--- src/rtl/io_map_pkg.sv ---
// rtl/io_map_pkg.sv - shared word map, defaults and helpers for the IO register block
package io_map_pkg;

    localparam int IDX_LED = 0;
    localparam int IDX_SW  = 1;
    localparam int IDX_CNT = 2;

    localparam int          N_WORDS_DEF   = 4;
    localparam int          ADR_LSB_DEF   = 2;
    localparam logic [31:0] LED_RESET_DEF = 32'h80000001;

    // Saturating increment: sticks at all-ones instead of wrapping.
    function automatic logic [31:0] sat_inc(input logic [31:0] value);
        return (value == 32'hFFFFFFFF) ? value : value + 32'd1;
    endfunction

endpackage

--- src/rtl/io_change_counter.sv ---
// rtl/io_change_counter.sv - saturating switch-change counter with read-to-clear
module io_change_counter
    import io_map_pkg::*;
(
    input  logic        clk,
    input  logic        reset,
    input  logic        inc,
    input  logic        clr,
    output logic [31:0] count
);

    // A clear that coincides with an increment keeps the new event, so it restarts at 1.
    always_ff @(posedge clk) begin
        if (reset) begin
            count <= '0;
        end else if (clr) begin
            count <= inc ? 32'd1 : 32'd0;
        end else if (inc) begin
            count <= sat_inc(count);
        end
    end

endmodule

--- src/rtl/io_mem_responder.sv ---
// rtl/io_mem_responder.sv - dual-port IO word bank: device port plus CPU valid/ready port
module io_mem_responder
    import io_map_pkg::*;
#(
    parameter int          N_WORDS   = N_WORDS_DEF,
    parameter logic [31:0] LED_RESET = LED_RESET_DEF,
    parameter int          ADR_LSB   = ADR_LSB_DEF
) (
    input  logic        clk,
    input  logic        reset,
    input  logic [31:0] dev_adr,
    input  logic        dev_we,
    input  logic [31:0] dev_wdata,
    output logic [31:0] dev_rdata,
    input  logic        cpu_req_valid,
    output logic        cpu_req_ready,
    input  logic        cpu_we,
    input  logic [31:0] cpu_adr,
    input  logic [31:0] cpu_wdata,
    output logic        cpu_rsp_valid,
    output logic [31:0] cpu_rdata,
    output logic        cpu_rsp_err
);

    localparam int IDX_W = $clog2(N_WORDS);
    localparam logic [IDX_W-1:0] I_SW  = IDX_W'(IDX_SW);
    localparam logic [IDX_W-1:0] I_CNT = IDX_W'(IDX_CNT);

    logic [31:0]      words [N_WORDS];
    logic [31:0]      cnt;
    logic [31:0]      dev_word;
    logic [31:0]      cpu_word;
    logic [IDX_W-1:0] dev_idx;
    logic [IDX_W-1:0] cpu_idx;
    logic             dev_hit;
    logic             cpu_hit;
    logic             dev_wr;
    logic             cpu_accept;
    logic             cpu_wr;
    logic             cnt_inc;
    logic             cnt_clr;
    logic [31:0]      dev_rd_word;
    logic [31:0]      cpu_rd_word;
    logic             rsp_valid_q;
    logic             unused_adr_bits;

    // Range check uses the whole word address so high address bits cannot alias.
    assign dev_word = 32'(dev_adr[31:ADR_LSB]);
    assign cpu_word = 32'(cpu_adr[31:ADR_LSB]);
    assign dev_idx  = dev_word[IDX_W-1:0];
    assign cpu_idx  = cpu_word[IDX_W-1:0];
    assign dev_hit  = dev_word < 32'(N_WORDS);
    assign cpu_hit  = cpu_word < 32'(N_WORDS);
    assign unused_adr_bits = ^{dev_adr[ADR_LSB-1:0], cpu_adr[ADR_LSB-1:0]};

    assign cpu_req_ready = !(dev_we && cpu_req_valid && cpu_we && dev_word == cpu_word);
    assign cpu_accept    = cpu_req_valid && cpu_req_ready;

    assign dev_wr = dev_we && dev_hit && dev_idx != I_CNT;
    assign cpu_wr = cpu_accept && cpu_we && cpu_hit && cpu_idx != I_CNT;

    assign cnt_inc = dev_wr && dev_idx == I_SW && dev_wdata != words[I_SW];
    assign cnt_clr = cpu_accept && !cpu_we && cpu_hit && cpu_idx == I_CNT;

    io_change_counter u_cnt (
        .clk   (clk),
        .reset (reset),
        .inc   (cnt_inc),
        .clr   (cnt_clr),
        .count (cnt)
    );

    always_comb begin
        dev_rd_word = '0;
        if (dev_hit) begin
            dev_rd_word = (dev_idx == I_CNT) ? cnt : words[dev_idx];
        end
    end

    always_comb begin
        cpu_rd_word = '0;
        if (cpu_hit) begin
            cpu_rd_word = (cpu_idx == I_CNT) ? cnt : words[cpu_idx];
        end
    end

    // Same-word device/CPU writes never coincide: the CPU is stalled by cpu_req_ready.
    always_ff @(posedge clk) begin
        if (reset) begin
            for (int i = 0; i < N_WORDS; i++) begin
                words[i] <= (i == IDX_LED) ? LED_RESET : 32'd0;
            end
        end else begin
            if (dev_wr) begin
                words[dev_idx] <= dev_wdata;
            end
            if (cpu_wr) begin
                words[cpu_idx] <= cpu_wdata;
            end
        end
    end

    always_ff @(posedge clk) begin
        if (reset) begin
            dev_rdata   <= '0;
            rsp_valid_q <= 1'b0;
            cpu_rdata   <= '0;
            cpu_rsp_err <= 1'b0;
        end else begin
            dev_rdata   <= dev_rd_word;
            rsp_valid_q <= cpu_accept;
            if (cpu_accept) begin
                cpu_rdata   <= cpu_we ? 32'd0 : cpu_rd_word;
                cpu_rsp_err <= !cpu_hit;
            end
        end
    end

    // A response still in flight when reset rises is suppressed immediately.
    assign cpu_rsp_valid = rsp_valid_q && !reset;

endmodule

--- config.mk ---
export PLATFORM = ihp-sg13g2
export DESIGN_NAME = io_mem_responder
export DESIGN_NICKNAME = d
export VERILOG_FILES = /design/src/rtl/io_map_pkg.sv /design/src/rtl/io_change_counter.sv /design/src/rtl/io_mem_responder.sv
export SDC_FILE = /design/constraint.sdc
export NUM_CORES = 1
export LEC_CHECK = 0
export ABC_AREA = 1
export ABC_CLOCK_PERIOD_IN_PS = 3000
export BUFFER_PORTS_ARGS = -buffer_cell sg13g2_buf_2
export CELL_PAD_IN_SITES_DETAIL_PLACEMENT = 1
export CELL_PAD_IN_SITES_GLOBAL_PLACEMENT = 1
export CORE_ASPECT_RATIO = 0.6
export CORE_UTILIZATION = 40
export DETAILED_ROUTE_END_ITERATION = 8
export PLACE_DENSITY_LB_ADDON = 0.1
export SLEW_MARGIN = 10
export SYNTH_ARGS = -nofsm -noshare
export SYNTH_HDL_FRONTEND = slang
export SYNTH_SLANG_ARGS = --single-unit
--- constraint.sdc ---
create_clock -name clk -period 3 [get_ports clk]
set_input_delay 0 -clock clk [delete_from_list [all_inputs] [get_ports clk]]
set_output_delay 0 -clock clk [all_outputs]
set_load 0.05 [all_outputs]
# Word level (Yosys, flattened, before mapping)
# Memory sizes are Yosys's and may differ from the RTL's.
# Index checks and enable logic that the tools add are counted.
# totals
reg_bits,98
n_memories,1
ramBits,128
input_bits,133
out_inout_bits,67
# op_classes
order_cmp,2
reduce_logical,24
eq_ne,9
bitwise_logic,1
addsub,1
mux,22
# mem_list
name,words,width,read_ports,rd_clocked_by_memory_dff,wr,line,rtl
words,4,32,3,0,4,io_mem_responder.sv:29,logic [31:0] words [N_WORDS];
# op_table
op,n
$mux W32,9
$reduce_or A32 Y1,2
$lt A30 B3 Y1 const B,2
$add A32 B1 Y32 const B,1
$eq A32 B32 Y1 const B,1
$ne A32 B32 Y1,1
$eq A30 B30 Y1,1
$logic_and A1 B1 Y1,15
$mux W1,11
$ne A2 B2 Y1 const B,3
$eq A2 B2 Y1 const B,2
$logic_not A1 Y1,4
$mux W2,2
$eq A2 B1 Y1 const B,1
$reduce_and A2 Y1,1
$reduce_bool A2 Y1,1
$reduce_or A2 Y1,1
$not A1 Y1,1

# Logic depth before layout (Yosys ltp)
# Gate-level depths: netlist of the first run.
# depth
word_depth,13
depth_mapped,21

# Hierarchy
# A second synthesis of the first run with hierarchy kept.
# unflattened
hier_cells,1675
area_unflattened_um2,22372.5
# modules_own_cells
module,instances,area_each_um2,cells_per_inst
io_mem_responder,1,19010.4,1437
io_change_counter,1,3362.1,238

# Worst setup path before layout of the first run
# Ideal clock, no wire load.
# synth_path
kind,register -> register
startpoint,register u_cnt.count[0]
endpoint,register u_cnt.count[16]
period_less_slack_ns,2.547
setup_time_ns,0.119
path_stages_with_launch,22
slack_ns,0.453
arrival_time_ns,2.428
required_time_ns,2.881
path_cell_list,dfrbpq_1 > buf_8 > nand2_2 > nor3_2 > nand4_1 > nor3_2 > nand4_1 > nor3_2 > nand4_1 > nor3_2 > nand3_1 > nor3_2 > nand3_1 > nor3_2 > nand3_1 > buf_4 > nand2_2 > inv_4 > buf_8 > nand2b_2 > nand2_2 > nor2_2
# synth_via
elab_chain_cells,4
# synth_lines
item,line,rtl
"start, declared",io_change_counter.sv:9,output logic [31:0] count
"start signal, assigned",io_change_counter.sv:17,count <= inc ? 32'd1 : 32'd0;
"start signal, assigned",io_change_counter.sv:19,count <= sat_inc(count);
$add A32 B1 Y32,io_map_pkg.sv:14,return (value == 32'hFFFFFFFF) ? value : value + 32'd1;
$mux W32,io_map_pkg.sv:14,
$mux W32,io_change_counter.sv:18,end else if (inc) begin
$mux W32,io_change_counter.sv:16,end else if (clr) begin
# Several ways; a longest one is shown, not always the timed one. The select of a mux whose other input is x is not followed.
# A chain may end at the register's enable or synchronous reset.

# Worst setup path after layout of the first run
# layout_path
startpoint,register u_cnt.count[1]
endpoint,register u_cnt.count[0]
# layout_via
elab_chain_cells,3
# layout_lines
item,line
$eq A32 B32 Y1,io_map_pkg.sv:14
$ne A2 B2 Y1 (no source line),-
$reduce_and A2 Y1 (no source line),-
# Every way passes these cells.

==> results of run 1 <==
critical path: stages (launching register included):
cell,delay [ns]
dfrbpq_1,0.25
nand2_2,0.10
nor3_2,0.12
nand4_1,0.18
nor3_2,0.19
nand4_1,0.20
nor3_2,0.17
nand4_1,0.20
nor3_2,0.14
nand3_1,0.15
nor3_2,0.15
nand3_1,0.14
nor3_2,0.11
nand3_1,0.10
buf_4,0.10
nand2_2,0.06
buf_2,0.16
nand3_1,0.09
a21oi_1,0.10
area by class of cell:
cell class                      instances  share of cell area
Multi-Input combinational cell        921              0.3230
Timing Repair Buffer                  430              0.1550
Tie cell                              194             0.05159
Clock inverter                          2           0.0003989
Inverter                              201             0.04029
Clock buffer                           49             0.08144
Sequential cell                       194              0.3482
metal layers:
layer,routed length [microns],share of wire
Metal5,71,0.0010
Metal4,1787,0.026
Metal3,38020,0.55
Metal2,29770,0.43
cells by family (layout without fill, tap and decap cells):
logic type      count (synthesis)  after routing  synth area share
compound gates                514            514            0.2523
buf+inv                       298            682           0.09322
simple gates                  371            371            0.1579
xor+xnor                       36             36           0.02586
other cells                     1            194         0.0003592
flops                         194            194            0.4704
repair_timing:
action	4_1_cts	5_1_grt
gates resized for setup	0	1
endpoints found under the hold margin	97	2
setup buffers	0	14
setup endpoints to repair	0	31
hold buffers	80	2
power by group through the flow:
stage               combinational [W]  sequential (W)  clock, W
floorplan                    0.000206         0.00360         0
global placement             0.000418         0.00359         0
detailed placement           0.000426         0.00359         0
CTS                          0.000490         0.00357   0.00336
global route                 0.000552         0.00357   0.00347
finish                       0.000511         0.00357   0.00335
stage by stage:
step           cells  setup WS (ns)
2_1_floorplan   1607         0.4531
3_3_place_gp    1844         0.3160
3_5_place_dp    1844         0.1788
4_1_cts         1975         0.1219
5_1_grt         1991       -0.07901
6_report        1991         0.1377
registers in the layout, summed over array words and instances (netlist names):
name         count
words           96
dev_rdata       32
cpu_rsp_err      1
rsp_valid_q      1
cpu_rdata       32
u_cnt.count     32
worst max path at each step:
| stage | cells past startpoint | startpoint | endpoint |
|---|---|---|---|
| final | 18 | u_cnt.count[1] | u_cnt.count[0] |
| after global routing | 18 | u_cnt.count[1] | u_cnt.count[13] |
| after CTS | 17 | u_cnt.count[1] | u_cnt.count[14] |
| after detailed placement | 17 | u_cnt.count[1] | u_cnt.count[14] |
| after global placement | 17 | u_cnt.count[1] | u_cnt.count[28] |
| after floorplan | 21 | u_cnt.count[0] | u_cnt.count[16] |
cell usage after synthesis:
library cell	instances	area, sq um
nand3b_1	3	38.10
nand3_1	23	208.7
a21o_1	3	38.10
a21oi_2	7	101.6
nand2_1	95	689.5
o21ai_1	154	1397
a221oi_1	10	145.2
buf_4	2	29.03
nand2b_1	5	45.36
and3_1	2	25.40
tiehi	1	7.258
nand4_1	21	228.6
inv_4	1	10.89
and2_1	3	27.22
nor3_1	40	362.9
nor2_2	2	21.77
dfrbpq_1	194	9504
or4_1	1	14.52
buf_8	4	94.35
a22oi_1	186	2018
nor3_2	6	97.98
nor4_1	30	326.6
nor2b_1	26	235.9
nand2b_2	2	29.03
xor2_1	23	333.8
inv_1	200	1089
a21oi_1	154	1397
nand2_2	7	76.20
xnor2_1	13	188.7
nor2_1	105	762.0
buf_1	91	660.4
==> metrics, run 1 <==
status=finished, violations left; failing checks=max-fanout violations; Power Internal=between 0.006 and 0.007 W; clock-pin slew on the worst setup and hold paths=0.02 ns; area post-placement=23,610 sq um; CP arrival=3.03 ns; Initial DRC Count=774; Clock Path Buffers=3; Logic pwr share=0.069; Clock Power Share=0.451; n_diodes=0; first-pass GRT wire length=100,200 microns; Congestion Overflow GR=0; fin area=about 27,000 sq um; CTS tree=built; Core Region=approximately 50,000 sq um; crit share post-route=0.9541; H-tree Lvls=5; GR Layer Usage Metal4=0.001377; hold path depth=3; slew of the pin with the lowest slew margin=just under 0.6 ns; crit path max fanout=8; Initial DRT Pass Iterations=5; share of layout cells above drive strength 1=0.1371; crit end category=register; worst skew pair latency=0.31 ns; Fillers=3,411; antenna viol nets, final=0; GR Util Metal3=0.2617; R2R depth=18; Syn Area/Cell=14.29 sq um; # DRC=0; overall power=0.007434 W; Fin. Hold Viols=0; FMAX=0.3494 GHz; Yosys warning total=1; Mapped Area=20,210 sq um; Final Wtd Congestion=0.5394; CTS Buf Count=49; DR WL/cell=approximately 35 microns; Worst Hold Class=in2reg; Final Max Slew Viols=0; CP Class=reg2reg; synth unique cells=31; Rows=45; All-Layer GR Usage=0.1312; Net Sw Power=0.001330 W; Most Used Layer, Global Route=Metal3; initial antenna violation count=0; fin crit period=between 2 and 3 ns; vias in the first global route=12,983; starting density of the core=0.4098; synthesis-to-layout area growth=35.04%; DPL Wire Length=56,510 microns; Vias=12,205; final core utilization=0.5534; storage element area=9504 sq um; Ports=200; Die ar.=68,000 sq um; Worst Clk Skew=0.02013 ns; CP Launch Type=register; area of the multi-input gates=between 8000 and 9000 sq um; Die X-Extent=325.2 microns; Min Hold Slack=0.01077 ns; static leakage=~1300 nW; worst reg2reg path endpoint=u_cnt.count[0]; Slew headroom=0.7691; Hold EP=words[0][16]; most frequent cells in the layout=202 x inv_1, 198 x buf_2, 194 x dfrbpq_1, 194 x tiehi, 186 x a22oi_1; commonest non-fill, non-tap cell in the layout=inv_1; Metal2 Use GR=0.2589; setup TNS=0 ns; clock tree sinks=194; switching part of the total power=0.1788; pins over their fanout limit=1; sequential share of power=0.480; Hold Path Origin=dev_wdata[16]; final-stage net count=approximately 2,100; CP Data Required Time=between 3 and 4 ns; PortBufs=~200; DRT Wirelength=slightly below 70,000 microns; Power Density=between 200 and 300 nW/um^2; reg-to-reg setup timing slack=0.14 ns; #FFs+latches synth=194; root buffer cell=buf_16; TAP cells=0; gate count of the mapped netlist=1,414; maximum number of pins on one net before global-route repair=17; maximum vdd drop=8.575 mV; worst r2r src=u_cnt.count[1]; setup violators final=0; max_cap viols=0; drt via density=between 6 and 7; vertical die dimension=about 210 microns; sequential fraction of the synthesis area=0.4704
Power figures use the tool's default switching activity.
==> run 2: changes to the inputs <==
--- a/config.mk
+++ b/config.mk
@@ -11,7 +11,7 @@
 export CELL_PAD_IN_SITES_DETAIL_PLACEMENT = 1
 export CELL_PAD_IN_SITES_GLOBAL_PLACEMENT = 1
 export CORE_ASPECT_RATIO = 0.6
-export CORE_UTILIZATION = 40
+export CORE_UTILIZATION = 44
 export DETAILED_ROUTE_END_ITERATION = 8
 export PLACE_DENSITY_LB_ADDON = 0.1
 export SLEW_MARGIN = 10
==> run 2 against run 1 <==
The flow still finishes with violations (max-fanout violations). Register-to-register slack improved by 0.11 ns. Global-route usage grew 1.2 points. Worst setup slack better by 0.11 ns. Sequential power about the same. Sequential share of layout area grew 0.67 points. Largest cell class unchanged. Critical path type is now in2reg. Sequential cell count stayed put. Count of clock-buffer cells in the layout unchanged. Power is 12% lower. Wire length fell by 0.76%.
==> metrics, run 2 (synthesis results as in run 1) <==
status=finished, violations left; failing checks=max-fanout violations; slowest stage delay, CP=0.42 ns; DPL Wire Length=54,330 microns; static leakage=1073 nW; Fillers=3,135; H-tree Lvls=5; switching part of the total power=0.1825; setup TNS=0 ns; worst reg2reg path endpoint=u_cnt.count[16]; most flop-heavy register=words; clock tree sinks=about 190; Ports=200; CP Data Required Time=3.26 ns; area post-placement=23,590 sq um; maximum number of pins on one net before global-route repair=17; Power Internal=0.005329 W; Logic pwr share=0.081; crit share post-route=0.9170; All-Layer GR Usage=0.1434; CP Cell Sequence=dlygate4sd3_1, buf_2, inv_1, nor2_1, a21o_1, nor4_1, nand4_1, nand2_1, inv_1, nand3_1, nor2_1, nor2_1, buf_1, buf_1, a221oi_1, dlygate4sd3_1; initial antenna violation count=0; pre-CTS WS=between 0.2 and 0.25 ns; DRT Wirelength=69,110 microns; maximum vdd drop=14.62 mV; post-route insts no fill=1,993; Slew headroom=0.8020; antenna viol nets, final=0; root buffer cell=buf_8; fin crit period=~2.8 ns; PortBufs=about 200; drt via density=6.136; n_diodes=0; final-stage net count=2,126; critical path buffer and inverter count=7; Rows=43; Core Region=44,860 sq um; Critical Path End=words[3][7]; CTS tree=built; number of flip-flops in the largest register=96; crit end category=register; Initial DRT Pass Iterations=4; synthesis-to-layout area growth=32.49%; commonest non-fill, non-tap cell in the layout=inv_1; Net Sw Power=~0.0012 W; Congestion Overflow GR=0; slew of the pin with the lowest slew margin=just under 0.5 ns; critical path startpoint=cpu_adr[8]; worst skew pair latency=0.39 ns; R2R depth=20; worst r2r src=u_cnt.count[1]; most frequent cells in the layout=202 x inv_1, 199 x buf_2, 194 x dfrbpq_1, 194 x tiehi, 186 x a22oi_1; CTS Buf Count=49; Top delay family on crit path=buffers and inverters; pins over their fanout limit=1; fin worst setup slack=0.2491 ns; vertical die dimension=about 200 microns; Die ar.=62,650 sq um; Power Density=around 240 nW/um^2; fin area=26,780 sq um; Cells after DPL=roughly 1,800; vias in the first global route=13,147; CP max stage cell=dlygate4sd3_1; CP Launch Type=input pin; reg-to-reg setup timing slack=approximately 0.25 ns; CP Class=in2reg; max_cap viols=0; Fin. Hold Viols=0; CP arrival=3.02 ns; Die X-Extent=311.7 microns; # DRC=0; starting density of the core=0.4505; Final Max Slew Viols=0; CTS resizes=0; final core utilization=0.5969; sequential share of power=0.546; TAP cells=0; crit path max fanout=8; Clock Path Buffers=3; most used cell, CP=nor2_1; share of layout cells above drive strength 1=0.1385; Vias=12,230; Clock Power Share=0.373; first-pass GRT wire length=just over 100,000 microns; clock-pin slew on the worst setup and hold paths=0.03 ns; setup violators final=0; Final Wtd Congestion=0.5379; FMAX=0.3635 GHz; Worst Clk Skew=0.009899 ns; Initial DRC Count=~730; CP Depth=16; Worst Hold Class=in2reg; DR WL/cell=34.68 microns
run 2: power by group through the flow:
| stage | Combinational (W) | Clock (W) | Sequential (W) |
|---|---|---|---|
| 6_report | 0.000526 | 0.00243 | 0.00356 |
| 5_1_grt | 0.000567 | 0.00253 | 0.00356 |
| 4_1_cts | 0.000502 | 0.00242 | 0.00356 |
| 3_5_place_dp | 0.000421 | 0 | 0.00359 |
| 3_3_place_gp | 0.000413 | 0 | 0.00359 |
| 2_1_floorplan | 0.000206 | 0 | 0.00360 |
run 2: timing repair:
item	CTS	global route
endpoints found under the hold margin	110	0
setup buffers	0	4
setup endpoints to repair	0	29
hold buffers	100	0
run 2: per-layer routing:
metal / vias up / global-route usage / part of all wire / routed length, microns
Metal5: - / 0.001032 / 0.0038 / 265
Metal1: 6040 / - / - / -
Metal2: 5820 / 0.2915 / 0.43 / 29760
Metal3: 345 / 0.2766 / 0.54 / 36990
Metal4: 25 / 0.004846 / 0.030 / 2097
run 2: cell type report:
| type | instances | area (sq um) | area share |
|---|---|---|---|
| clock buffers | 49 | 1504 | 0.05617 |
| clock inverters | 2 | 10.89 | 0.0004066 |
| inverters | 201 | 1100 | 0.04106 |
| multi-input cells | 921 | 8816 | 0.3292 |
| flip-flops and latches | 194 | 9504 | 0.3549 |
| tie cells | 194 | 1408 | 0.05258 |
| repair buffers | 432 | 4434 | 0.1656 |
run 2: worst min path at each step:
| stage | from | endpoint | slack [ns] | cells after the start |
|---|---|---|---|---|
| 2_1_floorplan | reset | rsp_valid_q | 0.06 | 1 |
| 3_3_place_gp | cpu_wdata[28] | words[3][28] | 0.20 | 3 |
| 3_5_place_dp | cpu_wdata[25] | words[3][25] | 0.20 | 3 |
| 4_1_cts | cpu_adr[16] | cpu_rsp_err | 0.004 | 5 |
| 5_1_grt | cpu_adr[16] | cpu_rsp_err | 0.03 | 5 |
| 6_report | cpu_adr[16] | cpu_rsp_err | 0.03 | 5 |
run 2: metrics by stage:
step | hold WS [ns] | power (W)
floorplan | 0.06435 | 0.003804
global placement | 0.1997 | 0.004004
detailed placement | 0.2044 | 0.004013
CTS | 0.004314 | 0.006484
global route | 0.03283 | 0.006664
finish | 0.03037 | 0.006520
run 2: tightest hold or removal path: cells and delay by family:
kind / cells / cell delay (ns)
simple gates: 3 / 0.19
compound gates: 1 / 0.10
buf+inv: 1 / 0.06
==> run 3: changes to the inputs <==
--- a/config.mk
+++ b/config.mk
@@ -10,7 +10,7 @@
 export BUFFER_PORTS_ARGS = -buffer_cell sg13g2_buf_2
 export CELL_PAD_IN_SITES_DETAIL_PLACEMENT = 1
 export CELL_PAD_IN_SITES_GLOBAL_PLACEMENT = 1
-export CORE_ASPECT_RATIO = 0.6
+export CORE_ASPECT_RATIO = 1.2
 export CORE_UTILIZATION = 44
 export DETAILED_ROUTE_END_ITERATION = 8
 export PLACE_DENSITY_LB_ADDON = 0.1
==> run 3 against run 2 <==
The flow still finishes with violations (max-fanout violations). Global-route usage is 0.061 points higher. Utilization is 0.072 points lower. Hold slack better by 0.038 ns. Critical endpoint is now u_cnt.count[21]. Count of clock-buffer cells in the layout stayed put. First-iteration DRC count is 42% higher. Final cell count is 0.75% higher. Non-clock buffer count is 15 higher. Register-to-register slack worse by 0.13 ns. Combinational power hardly changed. Clock skew hardly changed.
==> metrics, run 3 (synthesis results as in run 1) <==
static leakage=approximately 1100 nW; worst skew pair latency=0.38 ns; Vias=between 10,000 and 15,000; root buffer cell=buf_8; Initial DRT Pass Iterations=5; Cells after DPL=1,841; fin crit period=slightly below 3 ns; reg-to-reg setup timing slack=0.12 ns; All-Layer GR Usage=0.1440; Clock Path Buffers=3; CP arrival=3.14 ns; Worst Clk Skew=roughly 0.0099 ns; setup TNS=0 ns; DR WL/cell=34.46 microns; Final Max Slew Viols=0; most frequent cells in the layout=202 x inv_1, 201 x buf_2, 194 x dfrbpq_1, 194 x tiehi, 186 x a22oi_1; commonest non-fill, non-tap cell in the layout=inv_1; failing checks=max-fanout violations; pins over their fanout limit=1; maximum vdd drop=5.166 mV; Worst Hold Class=in2reg; Hold Path Origin=cpu_adr[2]; crit share post-route=0.9615; H-tree Lvls=5; Min Hold Slack=0.06843 ns; final-stage net count=2,141; clock tree sinks=about 190; TAP cells=0; DRT Wirelength=roughly 70,000 microns; Ports=200; n_diodes=0; most flop-heavy register=words; worst reg2reg path endpoint=u_cnt.count[21]; drt via density=6.464; WL Metal3=29,120 microns; Hold EP=cpu_rdata[4]; FMAX=0.3467 GHz; initial antenna violation count=0; antenna viol nets, final=0; status=finished, violations left; vertical die dimension=269.8 microns; post-route insts no fill=around 2,000; CP Launch Type=register; crit end category=register; overall power=approximately 0.0065 W; R2R depth=25; Final Wtd Congestion=0.5734; hold path depth=6; Fin. Hold Viols=0; vias in the first global route=13,044; PortBufs=195; maximum number of pins on one net before global-route repair=17; Die X-Extent=230.6 microns; clock-pin slew on the worst setup and hold paths=0.03 ns; share of layout cells above drive strength 1=0.1379; number of flip-flops in the largest register=96; final core utilization=0.5962; synthesis-to-layout area growth=32.88%; CP Data Required Time=3.26 ns; routed wl Metal4=~5800 microns; Core Region=about 45,000 sq um; routed length on Metal2=between 30,000 and 40,000 microns; max_cap viols=0; DPL Wire Length=52,580 microns; starting density of the core=0.4487; Initial DRC Count=approximately 1,000; crit path max fanout=6; CTS tree=built; storage element area=9504 sq um; Congestion Overflow GR=0; CTS Buf Count=49; Die ar.=62,220 sq um; first-pass GRT wire length=about 100,000 microns; Fillers=3,216; Slew headroom=0.7763; slew of the pin with the lowest slew margin=about 0.56 ns; CP Class=reg2reg; worst r2r src=u_cnt.count[0]; # DRC=0; area of the multi-input gates=8816 sq um; Rows=61; setup violators final=0; Power Density=242.9 nW/um^2
run 3: changes by cell type in the layout (fill, tap and decap cells not counted):
| cell | previous run | this run |
|---|---|---|
| buf_1 | 130 | 147 |
| buf_2 | 199 | 201 |
| buf_4 | 2 | 1 |
| dlygate4sd3_1 | 100 | 97 |
run 3: stage by stage:
stage / instance area [sq um] / setup slack, ns
6_report: 26850 / 0.1156
5_1_grt: 26850 / -0.06086
4_1_cts: 26690 / 0.08527
3_5_place_dp: 23590 / 0.1411
3_3_place_gp: 23590 / 0.2635
2_1_floorplan: 21610 / 0.4531
run 3: how the worst max path moves through the flow:
stage,startpoint,end,slack [ns],depth (start not counted)
3_3_place_gp,u_cnt.count[0],u_cnt.count[17],0.26,17
6_report,u_cnt.count[0],u_cnt.count[21],0.12,25
4_1_cts,u_cnt.count[1],u_cnt.count[30],0.09,17
2_1_floorplan,u_cnt.count[0],u_cnt.count[16],0.45,21
3_5_place_dp,u_cnt.count[0],u_cnt.count[17],0.14,17
5_1_grt,u_cnt.count[1],u_cnt.count[21],-0.06,25
run 3: worst max-delay path, cell delays in order (launching register included):
cell and delay, ns:
dfrbpq_1 0.26, nand2_2 0.09, nor3_2 0.13, nand4_1 0.17
nor3_2 0.15, nand4_1 0.22, nor3_2 0.14, nand4_1 0.18
nor3_2 0.14, nand3_1 0.17, buf_1 0.11, buf_1 0.07
buf_1 0.06, buf_1 0.06, buf_1 0.06, buf_1 0.07
buf_1 0.07, buf_1 0.06, buf_1 0.06, buf_1 0.06
buf_1 0.07, buf_1 0.08, nor2_1 0.09, inv_1 0.05
o21ai_1 0.09, a21oi_1 0.05
run 3: routing by layer:
| metal | vias to the layer above | part of all wire | track usage |
|---|---|---|---|
| Metal1 | 6083 | - | - |
| Metal2 | 6183 | 0.49 | 0.3710 |
| Metal3 | 705 | 0.42 | 0.2145 |
| Metal4 | 8 | 0.084 | 0.009272 |
| Metal5 | - | 0.00082 | 0 |
run 3: power breakdown:
group	switching, W	internal [W]
Clock	0.000852	0.00159
Combinational	0.000323	0.000206
Sequential	0.0000213	0.00353
run 3: what timing repair did:
item,in CTS,in global routing
endpoints found under the setup margin,0,34
resized for setup,0,4
hold buffers,97,0
endpoints found under the hold margin,104,0
setup buffers,0,19
run 3: area by class of cell:
type,instances,area share
multi-input cells,921,0.3283
flip-flops and latches,194,0.3539
inverters,201,0.04094
repair buffers,447,0.1680
clock inverters,2,0.0004054
clock buffers,49,0.05601
tie cells,194,0.05243
